### src/rtl/rom_arbiter_if.sv
// Request/ROM/response bundle shared between the ROM arbiter (slave) and its
// requesters plus ROM model (master).
interface rom_arbiter_if #(
  parameter int NREQ  = 3,
  parameter int WIDTH = 8,
  parameter int DEPTH = 256
);
  localparam int ADDRW = $clog2(DEPTH);

  logic [NREQ-1:0]       req_valid;
  logic [NREQ*ADDRW-1:0] req_addr;
  logic [NREQ*8-1:0]     req_len;
  logic [NREQ-1:0]       req_ready;
  logic [ADDRW-1:0]      rom_addr;
  logic [WIDTH-1:0]      rom_data;
  logic [NREQ-1:0]       rsp_valid;
  logic [WIDTH-1:0]      rsp_data;
  logic                  rsp_last;

  modport slave (
    input  req_valid, req_addr, req_len, rom_data,
    output req_ready, rom_addr, rsp_valid, rsp_data, rsp_last
  );

  modport master (
    output req_valid, req_addr, req_len, rom_data,
    input  req_ready, rom_addr, rsp_valid, rsp_data, rsp_last
  );
endinterface

### src/rtl/rom_arbiter.sv
// Round-robin arbiter sharing one combinational-read ROM among NREQ requesters.
// Define ROM_ARB_BURST_EN to compile in multi-beat bursts (req_len = beats-1).
//
// state | meaning
// IDLE  | grant the next requester round-robin, one single-beat access per cycle
// BURST | streaming incrementing addresses for the granted requester, no grants
module rom_arbiter #(
  parameter int NREQ  = 3,
  parameter int WIDTH = 8,
  parameter int DEPTH = 256
) (
  input logic          clk,
  input logic          rst_n,
  rom_arbiter_if.slave bus
);
  localparam int ADDRW = $clog2(DEPTH);
  localparam int PTRW  = (NREQ > 1) ? $clog2(NREQ) : 1;

`ifdef ROM_ARB_BURST_EN
  typedef enum logic {IDLE = 1'b0, BURST = 1'b1} state_t;
`else
  typedef enum logic {IDLE = 1'b0} state_t;
`endif

  state_t           state_q;
  logic [PTRW-1:0]  ptr_q;
  logic [ADDRW-1:0] rom_addr_q;
  logic [NREQ-1:0]  rsp_valid_q;
  logic [WIDTH-1:0] rsp_data_q;
  logic             rsp_last_q;

  logic [PTRW-1:0]  hi_idx, lo_idx, gnt_idx, ptr_nxt;
  logic             hi_found, lo_found, gnt_found;
  logic             handshake;
  logic [NREQ-1:0]  gnt_oh;
  logic [ADDRW-1:0] gnt_addr, rom_addr_d;

`ifdef ROM_ARB_BURST_EN
  logic [7:0]       burst_cnt_q;
  logic [ADDRW-1:0] burst_addr_q;
  logic [NREQ-1:0]  burst_sel_q;
  logic [7:0]       gnt_len;
`else
  logic             unused_len;
  assign unused_len = ^bus.req_len;
`endif

  function automatic logic [ADDRW-1:0] addr_inc(input logic [ADDRW-1:0] a);
    return (a == ADDRW'(DEPTH - 1)) ? '0 : a + ADDRW'(1);
  endfunction

  // First valid index at or above ptr wins; otherwise wrap to the lowest valid index.
  always_comb begin
    hi_found = 1'b0;
    lo_found = 1'b0;
    hi_idx   = '0;
    lo_idx   = '0;
    for (int i = NREQ - 1; i >= 0; i--) begin
      if (bus.req_valid[i]) begin
        if (i >= int'(ptr_q)) begin
          hi_found = 1'b1;
          hi_idx   = PTRW'(i);
        end else begin
          lo_found = 1'b1;
          lo_idx   = PTRW'(i);
        end
      end
    end
    gnt_found = hi_found | lo_found;
    gnt_idx   = hi_found ? hi_idx : lo_idx;
  end

  always_comb begin
    handshake = rst_n && (state_q == IDLE) && gnt_found;
    gnt_oh    = '0;
    gnt_addr  = '0;
`ifdef ROM_ARB_BURST_EN
    gnt_len   = '0;
`endif
    for (int i = 0; i < NREQ; i++) begin
      if (gnt_idx == PTRW'(i)) begin
        gnt_oh[i] = handshake;
        gnt_addr  = bus.req_addr[i*ADDRW +: ADDRW];
`ifdef ROM_ARB_BURST_EN
        gnt_len   = bus.req_len[i*8 +: 8];
`endif
      end
    end
    ptr_nxt = (gnt_idx == PTRW'(NREQ - 1)) ? '0 : gnt_idx + PTRW'(1);
  end

  // Reset forces the ROM address to zero without waiting for a clock edge.
  always_comb begin
    rom_addr_d = rom_addr_q;
    if (!rst_n)
      rom_addr_d = '0;
    else if (handshake)
      rom_addr_d = gnt_addr;
`ifdef ROM_ARB_BURST_EN
    else if (state_q == BURST)
      rom_addr_d = burst_addr_q;
`endif
  end

  always_ff @(posedge clk or negedge rst_n) begin
    if (!rst_n) begin
      state_q      <= IDLE;
      ptr_q        <= '0;
      rom_addr_q   <= '0;
      rsp_valid_q  <= '0;
      rsp_data_q   <= '0;
      rsp_last_q   <= 1'b0;
`ifdef ROM_ARB_BURST_EN
      burst_cnt_q  <= '0;
      burst_addr_q <= '0;
      burst_sel_q  <= '0;
`endif
    end else begin
      rom_addr_q  <= rom_addr_d;
      rsp_valid_q <= '0;
      rsp_last_q  <= 1'b0;
      case (state_q)
        IDLE: begin
          if (handshake) begin
            rsp_valid_q <= gnt_oh;
            rsp_data_q  <= bus.rom_data;
            rsp_last_q  <= 1'b1;
            ptr_q       <= ptr_nxt;
`ifdef ROM_ARB_BURST_EN
            if (gnt_len != 8'd0) begin
              state_q      <= BURST;
              burst_cnt_q  <= gnt_len;
              burst_sel_q  <= gnt_oh;
              burst_addr_q <= addr_inc(gnt_addr);
              rsp_last_q   <= 1'b0;
            end
`endif
          end
        end
`ifdef ROM_ARB_BURST_EN
        // Down-counter: terminal count of 1 marks the final beat.
        BURST: begin
          rsp_valid_q  <= burst_sel_q;
          rsp_data_q   <= bus.rom_data;
          burst_addr_q <= addr_inc(burst_addr_q);
          burst_cnt_q  <= burst_cnt_q - 8'd1;
          if (burst_cnt_q == 8'd1) begin
            rsp_last_q <= 1'b1;
            state_q    <= IDLE;
          end
        end
`endif
        default: state_q <= IDLE;
      endcase
    end
  end

  assign bus.req_ready = gnt_oh;
  assign bus.rom_addr  = rom_addr_d;
  assign bus.rsp_valid = rsp_valid_q;
  assign bus.rsp_data  = rsp_data_q;
  assign bus.rsp_last  = rsp_last_q;
endmodule

### src/flat_wrapper.sv
// flat-port wrapper written by rule: the top's interface ports become plain ports
module rom_arbiter_flat 
#(
  parameter int NREQ  = 3,
  parameter int WIDTH = 8,
  parameter int DEPTH = 256
)
  (clk, rst_n, bus_req_valid, bus_req_addr, bus_req_len, bus_rom_data, bus_req_ready, bus_rom_addr, bus_rsp_valid, bus_rsp_data, bus_rsp_last);
  rom_arbiter_if #(.NREQ(NREQ), .WIDTH(WIDTH), .DEPTH(DEPTH)) bus_i ();
  input logic clk;
  input logic rst_n;
  input wire logic [$bits(bus_i.req_valid)-1:0] bus_req_valid;
  input wire logic [$bits(bus_i.req_addr)-1:0] bus_req_addr;
  input wire logic [$bits(bus_i.req_len)-1:0] bus_req_len;
  input wire logic [$bits(bus_i.rom_data)-1:0] bus_rom_data;
  output wire logic [$bits(bus_i.req_ready)-1:0] bus_req_ready;
  output wire logic [$bits(bus_i.rom_addr)-1:0] bus_rom_addr;
  output wire logic [$bits(bus_i.rsp_valid)-1:0] bus_rsp_valid;
  output wire logic [$bits(bus_i.rsp_data)-1:0] bus_rsp_data;
  output wire logic [$bits(bus_i.rsp_last)-1:0] bus_rsp_last;
  assign bus_i.req_valid = bus_req_valid;
  assign bus_i.req_addr = bus_req_addr;
  assign bus_i.req_len = bus_req_len;
  assign bus_i.rom_data = bus_rom_data;
  assign bus_req_ready = bus_i.req_ready;
  assign bus_rom_addr = bus_i.rom_addr;
  assign bus_rsp_valid = bus_i.rsp_valid;
  assign bus_rsp_data = bus_i.rsp_data;
  assign bus_rsp_last = bus_i.rsp_last;
  rom_arbiter #(.NREQ(NREQ), .WIDTH(WIDTH), .DEPTH(DEPTH)) u_core (.clk(clk), .rst_n(rst_n), .bus(bus_i));
endmodule
### config.mk
export PLATFORM = asap7
export DESIGN_NAME = rom_arbiter_flat
export DESIGN_NICKNAME = d
export VERILOG_FILES = /design/src/rtl/rom_arbiter_if.sv /design/src/rtl/rom_arbiter.sv /design/src/flat_wrapper.sv
export SDC_FILE = /design/constraint.sdc
export NUM_CORES = 1
export LEC_CHECK = 0
export BUFFER_PORTS_ARGS = -buffer_cell BUFx3_ASAP7_75t_R
export CORE_MARGIN = 2.5
export CORE_UTILIZATION = 40
export CORNER = TC
export CTS_BUF_LIST = BUFx8_ASAP7_75t_R
export CTS_CLUSTER_SIZE = 24
export DETAILED_ROUTE_END_ITERATION = 10
export PLACE_DENSITY = 0.74
export SLEW_MARGIN = 20
export SYNTH_ARGS = -nofsm -noshare
export SYNTH_HDL_FRONTEND = slang
export SYNTH_SLANG_ARGS = --single-unit
### constraint.sdc
# times in ps, capacitances in fF
create_clock -name clk -period 280 [get_ports clk]
set_input_delay 56 -clock clk [delete_from_list [all_inputs] [get_ports clk]]
set_output_delay 56 -clock clk [all_outputs]
set_load 2 [all_outputs]
==> flow_metrics.env, run 1 <==
export IMPL_p_per_area_nw_per_um2=10100
export IMPL_min_period_ps=349
export IMPL_comb_power_share=0.382
export IMPL_wl_per_cell_microns=2.01
export IMPL_crit_fanout=6
export IMPL_status="complete, but fails checks"
export IMPL_num_vias=1504
export IMPL_syn2layout_area_growth_pct=63.2
export IMPL_io_buffers=59
export IMPL_coreArea_sq_um=37.5
export IMPL_startpoint="u_core.ptr_q[0]"
export IMPL_postCtsHoldBufs=0
export IMPL_total_power_w=0.000269
export IMPL_first_iter_violations=66
export IMPL_syn_area_per_cell_sq_um=0.146
export IMPL_tightest_slew_ps=68.3
export IMPL_clk_latency_ps=45
export IMPL_ys_seq_area_frac=0.510
export IMPL_yosys_warnings=1
export IMPL_grtUsageTotal=0.0490
export IMPL_fp_dieH_microns=11.4
export IMPL_final_util=0.711
export IMPL_drtAntennaViolNets=0
export IMPL_dp_hpwl_microns=418
export IMPL_r2r_setup_slack_ps=16
export IMPL_hold_class="input pin to asynchronous set/reset pin"
export IMPL_start_kind="register"
export IMPL_grt_max_degree=27
export IMPL_final_cell_mix="BUFx3 (68), INVx1 (24), DFFASRHQNx1 (22), TIEHIx1 (22), AO21x1 (15)"
export IMPL_netlist_top_cells_area="DFFASRHQNx1 (51%), AO21x1 (8.0%), OA21x2 (6.9%), INVx1 (6.7%), AO222x2 (4.3%)"
export IMPL_setup_viol=11
export IMPL_maxCapViolations=0
export IMPL_numCtsBuffers=3
export IMPL_final_common_cell="BUFx3"
export IMPL_r2r_cells=7
export IMPL_slew_headroom=0.787
export IMPL_end_kind="output port"
export IMPL_p_switching_w=0.0000781
export IMPL_ys_ff_latch=22
export IMPL_worst_setup_path_type="register to output port"
export IMPL_fin_crit_sh=1.25
export IMPL_grt_pass1_wl_microns=775
export IMPL_gp_congestion=0.516
export IMPL_via_per_inst=5.85
export IMPL_peakVddDrop_mv=3.60
export IMPL_rsz0062_at_grt="yes"
export IMPL_switching_share=0.290
export IMPL_finalHoldViolCount=0
export IMPL_synth_distinct_cells=22
export IMPL_clock_skew_ps=1.55
export IMPL_worstSetupEndpoint="bus_rom_addr[3]"
export IMPL_yosysTopAreaCell="DFFASRHQNx1"
export IMPL_drt_pass1_iter_count=4
export IMPL_regToRegEndpoint="u_core.rom_addr_q[7]"
export IMPL_syn_cell_area_sq_um=16.3
export IMPL_required_ps=224
export IMPL_htreeDepth=1
export IMPL_drc=0
export IMPL_grt_pass1_vias=1544
export IMPL_fmax_mhz=2860
export IMPL_die_area_sq_um=130
export IMPL_cts_tree="done"
export IMPL_p_seq_frac=0.327
export IMPL_drive_above_1_share=0.521
export IMPL_antennaDiodeCount=0
export IMPL_grt_overflow=0
export IMPL_p_leak_nw=21.5
export IMPL_violations="negative setup slack"
export IMPL_final_nets=275
export IMPL_clk_pin_slew_worst_paths_ps=16
export IMPL_power_clock_fraction=0.292
export IMPL_wirelength_microns=516
export IMPL_clock_sinks=22
export IMPL_syn_inst=112
export IMPL_setup_ws_ps=-69.0
export IMPL_cts_root_buf="BUFx8"
export IMPL_power_internal_w=0.000191
export IMPL_timing_rr_start="u_core.ptr_q[0]"
export IMPL_yosysTopAreaCellShare=0.510
export IMPL_slew_violations=0
export IMPL_fp_row_count=22
export IMPL_ios=84
export IMPL_die_x_microns=11.4
export IMPL_start_util=0.436
export IMPL_cts_max_path_buffers=2
export IMPL_crit_arrival_ps=293
-- power by group through the flow --
| stage | Combinational (W) | Sequential, W | Clock, W |
|---|---|---|---|
| finish | 0.000103 | 0.0000878 | 0.0000784 |
| global route | 0.000107 | 0.0000883 | 0.0000824 |
| CTS | 0.000102 | 0.0000878 | 0.0000790 |
| detailed placement | 0.0000893 | 0.0000896 | 0 |
| global placement | 0.0000883 | 0.0000894 | 0 |
| floorplan | 0.0000490 | 0.0000894 | 0 |
-- stage by stage --
stage / cell area [sq um] / setup WS, ps / std cells / setup TNS, ps / hold slack (ps)
after global placement: 24.4 / -19.3 / 243 / -148 / 70.4
after floorplan: 17.3 / 4.85 / 133 / 0 / 34.8
after detailed placement: 24.4 / -22.7 / 243 / -170 / 70.0
final: 26.7 / -69.0 / 257 / -631 / 26.2
after CTS: 26.5 / -68.0 / 256 / -609 / 25.7
after global routing: 26.7 / -75.7 / 257 / -703 / 26.3
-- synth_stat cells --
| cell type | number |
|---|---|
| AND2x2 | 2 |
| AND2x4 | 1 |
| AND3x1 | 6 |
| AO21x1 | 15 |
| AO221x1 | 4 |
| AO222x2 | 4 |
| AO22x1 | 1 |
| AO32x1 | 4 |
| AOI22x1 | 1 |
| BUFx2 | 4 |
| BUFx6f | 1 |
| DFFASRHQNx1 | 22 |
| INVx1 | 25 |
| INVx4 | 1 |
| NAND2x2 | 1 |
| NOR2x1 | 1 |
| OA211x2 | 4 |
| OA21x2 | 11 |
| OAI22x1 | 1 |
| OR3x1 | 1 |
| OR3x2 | 1 |
| TIEHIx1 | 1 |
-- cells by family after synthesis --
| kind of cell | count (synthesis) | synth area share |
|---|---|---|
| AOI/OAI and AO/OA | 45 | 0.310 |
| buffers and inverters | 31 | 0.0990 |
| DFF | 22 | 0.510 |
| and+or+nand+nor | 13 | 0.0776 |
| other | 1 | 0.00268 |
-- worst min-delay path by stage --
stage | depth (start not counted) | from | endpoint
floorplan | 0 | rst_n | u_core.bus.rsp_data[0]
global placement | 2 | u_core.bus.rsp_data[7] | u_core.bus.rsp_data[7]
detailed placement | 2 | u_core.bus.rsp_data[7] | u_core.bus.rsp_data[7]
CTS | 2 | rst_n | u_core.bus.rsp_last
global route | 2 | rst_n | u_core.bus.rsp_last
finish | 2 | rst_n | u_core.bus.rsp_last
-- layer usage --
metal  wire length [microns]  GRT usage  up-vias  share of wire
M7                         0          0        -              0
M6                         0          0        0              0
M5                        66     0.0386        0           0.13
M4                        58     0.0257       42           0.11
M3                       230     0.0919      108           0.45
M2                       160     0.0863      778           0.31
M1                         -          -      576              -
-- final cells by class --
cell class	count	area, sq um
Timing Repair Buffer	79	7.52
Sequential cell	22	8.34
Tap cell	44	1.28
Fill cell	203	10.9
Clock buffer	4	0.700
Tie cell	22	0.962
Inverter	26	1.20
Multi-Input combinational cell	60	6.66
-- registers in the layout, summed over array words and instances (netlist names) --
register and cells:
u_core.ptr_q 2, u_core.bus.rsp_valid 3, u_core.bus.rsp_last 1, u_core.rom_addr_q 8, u_core.bus.rsp_data 8
-- worst max-delay path: stages, from the launching register on --
cell and delay, ps:
DFFASRHQNx1 71, INVx2 18, OR3x1 31, AO22x2 33, AND2x4 25, AO222x2 48, BUFx6f 20
-- repair_timing --
action	in CTS	in global routing
setup buffers	7	1
gates resized for setup	11	1
pin swaps	13	5
cloned	2	0
setup endpoints to repair	11	11
Note: power is estimated with default switching activity, not from simulation.
==> inputs of run 2 (changes only) <==
- CORE_UTILIZATION: 40 -> 39
- CTS_BUF_LIST: BUFx8_ASAP7_75t_R -> not set
- PLACE_DENSITY: 0.74 -> 0.73
==> flow_metrics.env, run 2 (same netlist as run 1, synthesis figures left out) <==
export IMPL_gp_congestion=0.510
export IMPL_final_nets=272
export IMPL_drt_pass1_iter_count=4
export IMPL_tns_ps=-725
export IMPL_tightest_slew_ps=72.9
export IMPL_power_internal_w=0.000165
export IMPL_fmax_mhz=2810
export IMPL_drive_above_1_share=0.524
export IMPL_required_ps=224
export IMPL_crit_fanout=5
export IMPL_dp_hpwl_microns=411
export IMPL_clk_latency_ps=47
export IMPL_top_layer_used="M5"
export IMPL_cts_tree="done"
export IMPL_maxCapViolations=0
export IMPL_drc=0
export IMPL_numCtsBuffers=3
export IMPL_fp_dieH_microns=11.5
export IMPL_cts_max_path_buffers=2
export IMPL_grt_overflow=0
export IMPL_min_period_ps=356
export IMPL_start_util=0.410
export IMPL_p_switching_w=0.0000743
export IMPL_final_cell_mix="BUFx3 (64), INVx1 (24), DFFASRHQNx1 (22), TIEHIx1 (22), AO21x1 (15)"
export IMPL_die_x_microns=11.5
export IMPL_clock_skew_ps=4.10
export IMPL_setup_viol=11
export IMPL_drtAntennaViolNets=0
export IMPL_status="complete, but fails checks"
export IMPL_io_buffers=59
export IMPL_p_leak_nw=20.8
export IMPL_peakVddDrop_mv=3.44
export IMPL_clk_pin_slew_worst_paths_ps=36
export IMPL_grt_pass1_vias=1476
export IMPL_htreeDepth=1
export IMPL_slew_violations=0
export IMPL_rsz0062_at_grt="yes"
export IMPL_finalNonFillerCells=256
export IMPL_p_seq_frac=0.363
export IMPL_violations="negative setup slack"
export IMPL_final_cell_area_sq_um=26.3
export IMPL_wl_per_cell_microns=1.97
export IMPL_cts_root_buf="BUFx2"
export IMPL_ios=84
export IMPL_first_iter_violations=35
export IMPL_via_per_inst=5.85
export IMPL_timing_hold_ws_ps=17.7
export IMPL_end_kind="output port"
export IMPL_syn2layout_area_growth_pct=60.7
export IMPL_fp_row_count=23
export IMPL_grtUsageTotal=0.0461
export IMPL_dp_cells=242
export IMPL_num_vias=1497
export IMPL_hold_class="input pin to asynchronous set/reset pin"
export IMPL_switching_share=0.311
export IMPL_p_per_area_nw_per_um2=9100
export IMPL_antennaDiodeCount=0
export IMPL_slew_headroom=0.772
export IMPL_crit_arrival_ps=300
export IMPL_grt_max_degree=30
export IMPL_wirelength_microns=504
export IMPL_grt_pass1_wl_microns=771
export IMPL_m2_length_microns=150
export IMPL_finalHoldViolCount=0
export IMPL_wl_m3_microns=213
export IMPL_m4_wirelength_microns=58
export IMPL_coreArea_sq_um=39.9
export IMPL_die_area_sq_um=132
export IMPL_clock_sinks=22
export IMPL_comb_power_share=0.427
export IMPL_start_kind="register"
export IMPL_power_clock_fraction=0.210
export IMPL_final_common_cell="BUFx3"
export IMPL_fin_crit_sh=1.27
export IMPL_setup_ws_ps=-76.4
export IMPL_worst_setup_path_type="register to output port"
export IMPL_postPlaceCellArea_sq_um=24.2
==> run 2: cell types whose count changed in the layout (fill, tap and decap cells not counted), sizes merged <==
cell	delta
BUF	-2
AOI22	-1
==> run 2: area by class of cell <==
type,count,area [sq um]
fill,214,13.6
sequential,22,8.34
timing repair buffer,77,7.39
multi-input combinational,59,6.63
tap,46,1.34
inverter,26,1.20
tie,22,0.962
clock buffer,4,0.394
==> run 2: worst paths after layout <==
kind                       cells after the start  slack, ps                      to                   start
setup / recovery                               6        -76         bus_rom_addr[7]         u_core.ptr_q[0]
hold / removal                                 2         18         u_core.ptr_q[1]                   rst_n
hold reg to reg                                2         69  u_core.bus.rsp_data[2]  u_core.bus.rsp_data[2]
max in group asynchronous                      2        223    u_core.rom_addr_q[1]                   rst_n
setup reg to reg                               7          9    u_core.rom_addr_q[0]         u_core.ptr_q[0]
min in group clk                               2         23  u_core.bus.rsp_data[4]         bus_rom_data[4]
==> run 2: per-layer routing <==
metal | vias to the layer above | global-route usage
M1 | 567 | -
M7 | - | 0
M6 | 0 | 0
M3 | 122 | 0.0788
M5 | 0 | 0.0449
M2 | 762 | 0.0820
M4 | 46 | 0.0248
==> run 2: stage by stage <==
step	total power (W)	setup WS [ps]	util
detailed placement	0.000177	-21.5	0.607
global placement	0.000176	-19.8	0.607
global route	0.000248	-87.8	0.658
CTS	0.000239	-78.1	0.654
floorplan	0.000138	4.85	-
finish	0.000239	-76.4	0.658
==> run 2: critical path: stages (launching register included) <==
cell and delay (ps):
DFFASRHQNx1 79, INVx2 19, OR3x1 30, AO22x2 32
AO221x1 32, OA211x2 41, BUFx6f 20
==> run 2: power groups by stage <==
stage	registers, W	clock network [W]	logic, W
after floorplan	0.0000894	0	0.0000490
after global placement	0.0000892	0	0.0000871
final	0.0000868	0.0000502	0.000102
after CTS	0.0000869	0.0000512	0.000101
after global routing	0.0000873	0.0000540	0.000107
after detailed placement	0.0000893	0	0.0000881
==> run 2: repair_timing <==
action / in CTS / in global routing
pin swaps: 20 / 5
cloned: 1 / 0
setup buffers: 7 / 2
hold buffers: 1 / 0
endpoints found under the setup margin: 11 / 11
resized for setup: 16 / 0
hold endpoints to repair: 5 / 0
==> inputs of run 3 (changes only) <==
- ABC_CLOCK_PERIOD_IN_PS: not set -> 460
- CORE_UTILIZATION: 39 -> 47
- PLACE_DENSITY: 0.73 -> 0.82
- clock period: 280 -> 460 ps (I/O delays scaled with it)
==> flow_metrics.env, run 3 (same netlist as run 1, synthesis figures left out) <==
export IMPL_fin_crit_sh=0.892
export IMPL_postCtsHoldBufs=0
export IMPL_dp_cells=231
export IMPL_clk_latency_ps=46
export IMPL_final_nets=255
export IMPL_finalHoldViolCount=0
export IMPL_p_leak_nw=16.7
export IMPL_grt_pass1_wl_microns=732
export IMPL_ios=84
export IMPL_coreArea_sq_um=33.1
export IMPL_antennaDiodeCount=0
export IMPL_cts_tree="done"
export IMPL_grt_overflow=0
export IMPL_drc=0
export IMPL_wirelength_microns=463
export IMPL_rsz0062_at_grt="no"
export IMPL_n_fill_cell=184
export IMPL_peakVddDrop_mv=3.72
export IMPL_drtAntennaViolNets=0
export IMPL_post_cts_resized=0
export IMPL_worst_setup_path_type="register to output port"
export IMPL_numCtsBuffers=3
export IMPL_critical_path_buf_inv_count=2
export IMPL_crit_slowest_cell="DFFASRHQNx1"
export IMPL_multiInputGateArea_sq_um=6.34
export IMPL_path_cells="INVx1 > OR3x1 > AO22x1 > AND2x4 > AO222x2 > BUFx3"
export IMPL_num_vias=1401
export IMPL_end_kind="output port"
export IMPL_start_util=0.494
export IMPL_dp_hpwl_microns=403
export IMPL_drt_pass1_iter_count=4
export IMPL_max_stage_delay_ps=76
export IMPL_final_common_cell="BUFx3"
export IMPL_cts_max_path_buffers=2
export IMPL_grt_max_degree=36
export IMPL_crit_arrival_ps=318
export IMPL_wl_m3_microns=212
export IMPL_crit_fanout=7
export IMPL_via_per_inst=5.99
export IMPL_io_buffers=59
export IMPL_tightest_slew_ps=90.4
export IMPL_grt_pass1_vias=1478
export IMPL_cts_root_buf="BUFx2"
export IMPL_fp_row_count=21
export IMPL_status="finished clean"
export IMPL_slew_headroom=0.718
export IMPL_clk_pin_slew_worst_paths_ps=34
export IMPL_p_per_area_nw_per_um2=5310
export IMPL_finalNonFillerCells=234
export IMPL_m2_length_microns=118
export IMPL_slew_violations=0
export IMPL_critPathTopFamily="compound AO/OA/AOI/OAI gates"
export IMPL_first_iter_violations=51
export IMPL_clock_skew_ps=3.52
export IMPL_tns_ps=0
export IMPL_clock_sinks=22
export IMPL_die_area_sq_um=119
export IMPL_m4_wirelength_microns=48
export IMPL_die_x_microns=10.9
export IMPL_start_kind="register"
export IMPL_htreeDepth=1
export IMPL_hold_class="input pin to register"
export IMPL_setup_viol=0
export IMPL_required_ps=368
export IMPL_cts_setup_buffers=0
export IMPL_maxCapViolations=0
export IMPL_fmax_mhz=2440
export IMPL_drive_above_1_share=0.464
export IMPL_seqCellArea_sq_um=8.34
export IMPL_gp_congestion=0.477
export IMPL_min_period_ps=410
export IMPL_fp_dieH_microns=10.9
export IMPL_syn2layout_area_growth_pct=44.4
export IMPL_final_cell_mix="BUFx3 (61), INVx1 (25), DFFASRHQNx1 (22), TIEHIx1 (22), AO21x1 (15)"
export IMPL_grtUsageTotal=0.0477
export IMPL_wl_per_cell_microns=1.98
==> run 3: cell types whose count changed in the layout (fill, tap and decap cells not counted), sizes merged <==
cell,previous run,this run
BUF,81,64
OA21,12,11
==> run 3: worst register-to-register path, delay by kind of cell, from the launching register on <==
family                 cells  stage delay [ps]
buffers and inverters      1               26
AND/OR/NAND/NOR            2               62
flip-flops                 1               76
AO/OA/AOI/OAI              2               86
==> run 3: per-layer routing <==
layer / vias up / GRT usage / part of all wire
M5: 0 / 0.0524 / 0.18
M7: - / 0 / 0
M1: 530 / - / -
M6: 0 / 0 / 0
M3: 109 / 0.0894 / 0.46
M2: 716 / 0.0718 / 0.25
M4: 46 / 0.0246 / 0.10
==> run 3: final timing paths <==
kind | startpoint | to | cells past startpoint | slack [ps]
setup / recovery | u_core.ptr_q[0] | bus_rom_addr[1] | 6 | 50
hold / removal | bus_rom_data[0] | u_core.bus.rsp_data[0] | 2 | 60
min in group asynchronous | rst_n | u_core.bus.rsp_valid[0] | 2 | 68
max in group asynchronous | rst_n | u_core.ptr_q[0] | 2 | 363
hold reg to reg | u_core.bus.rsp_data[3] | u_core.bus.rsp_data[3] | 2 | 68
setup reg to reg | u_core.ptr_q[0] | u_core.rom_addr_q[1] | 5 | 209
==> run 3: power breakdown <==
part | switching (W) | leakage, nW | internal (W) | total, W
sequential | 0.00000272 | 3.70 | 0.0000505 | 0.0000532
clock | 0.0000157 | 0.205 | 0.00000684 | 0.0000225
combinational | 0.0000231 | 12.8 | 0.0000266 | 0.0000497
==> run 3: cell type report <==
type                    instances  share of cell area
flip-flops and latches         22               0.353
tie cells                      22              0.0408
inverters                      26              0.0500
clock buffers                   3             0.00926
well taps                      42              0.0519
repair buffers                 61               0.226
multi-input cells              58               0.269
==> run 3: through the flow <==
step | total power [W] | hold WS [ps] | utilization | instance area [sq um] | setup slack, ps
finish | 0.000125 | 60.4 | 0.714 | 23.6 | 49.6
CTS | 0.000127 | 59.1 | 0.714 | 23.6 | 50.9
floorplan | 0.0000839 | 70.8 | - | 17.3 | 116
global placement | 0.000104 | 70.1 | 0.707 | 23.4 | 60.6
global route | 0.000130 | 57.3 | 0.714 | 23.6 | 38.6
detailed placement | 0.000105 | 70.3 | 0.707 | 23.4 | 59.3
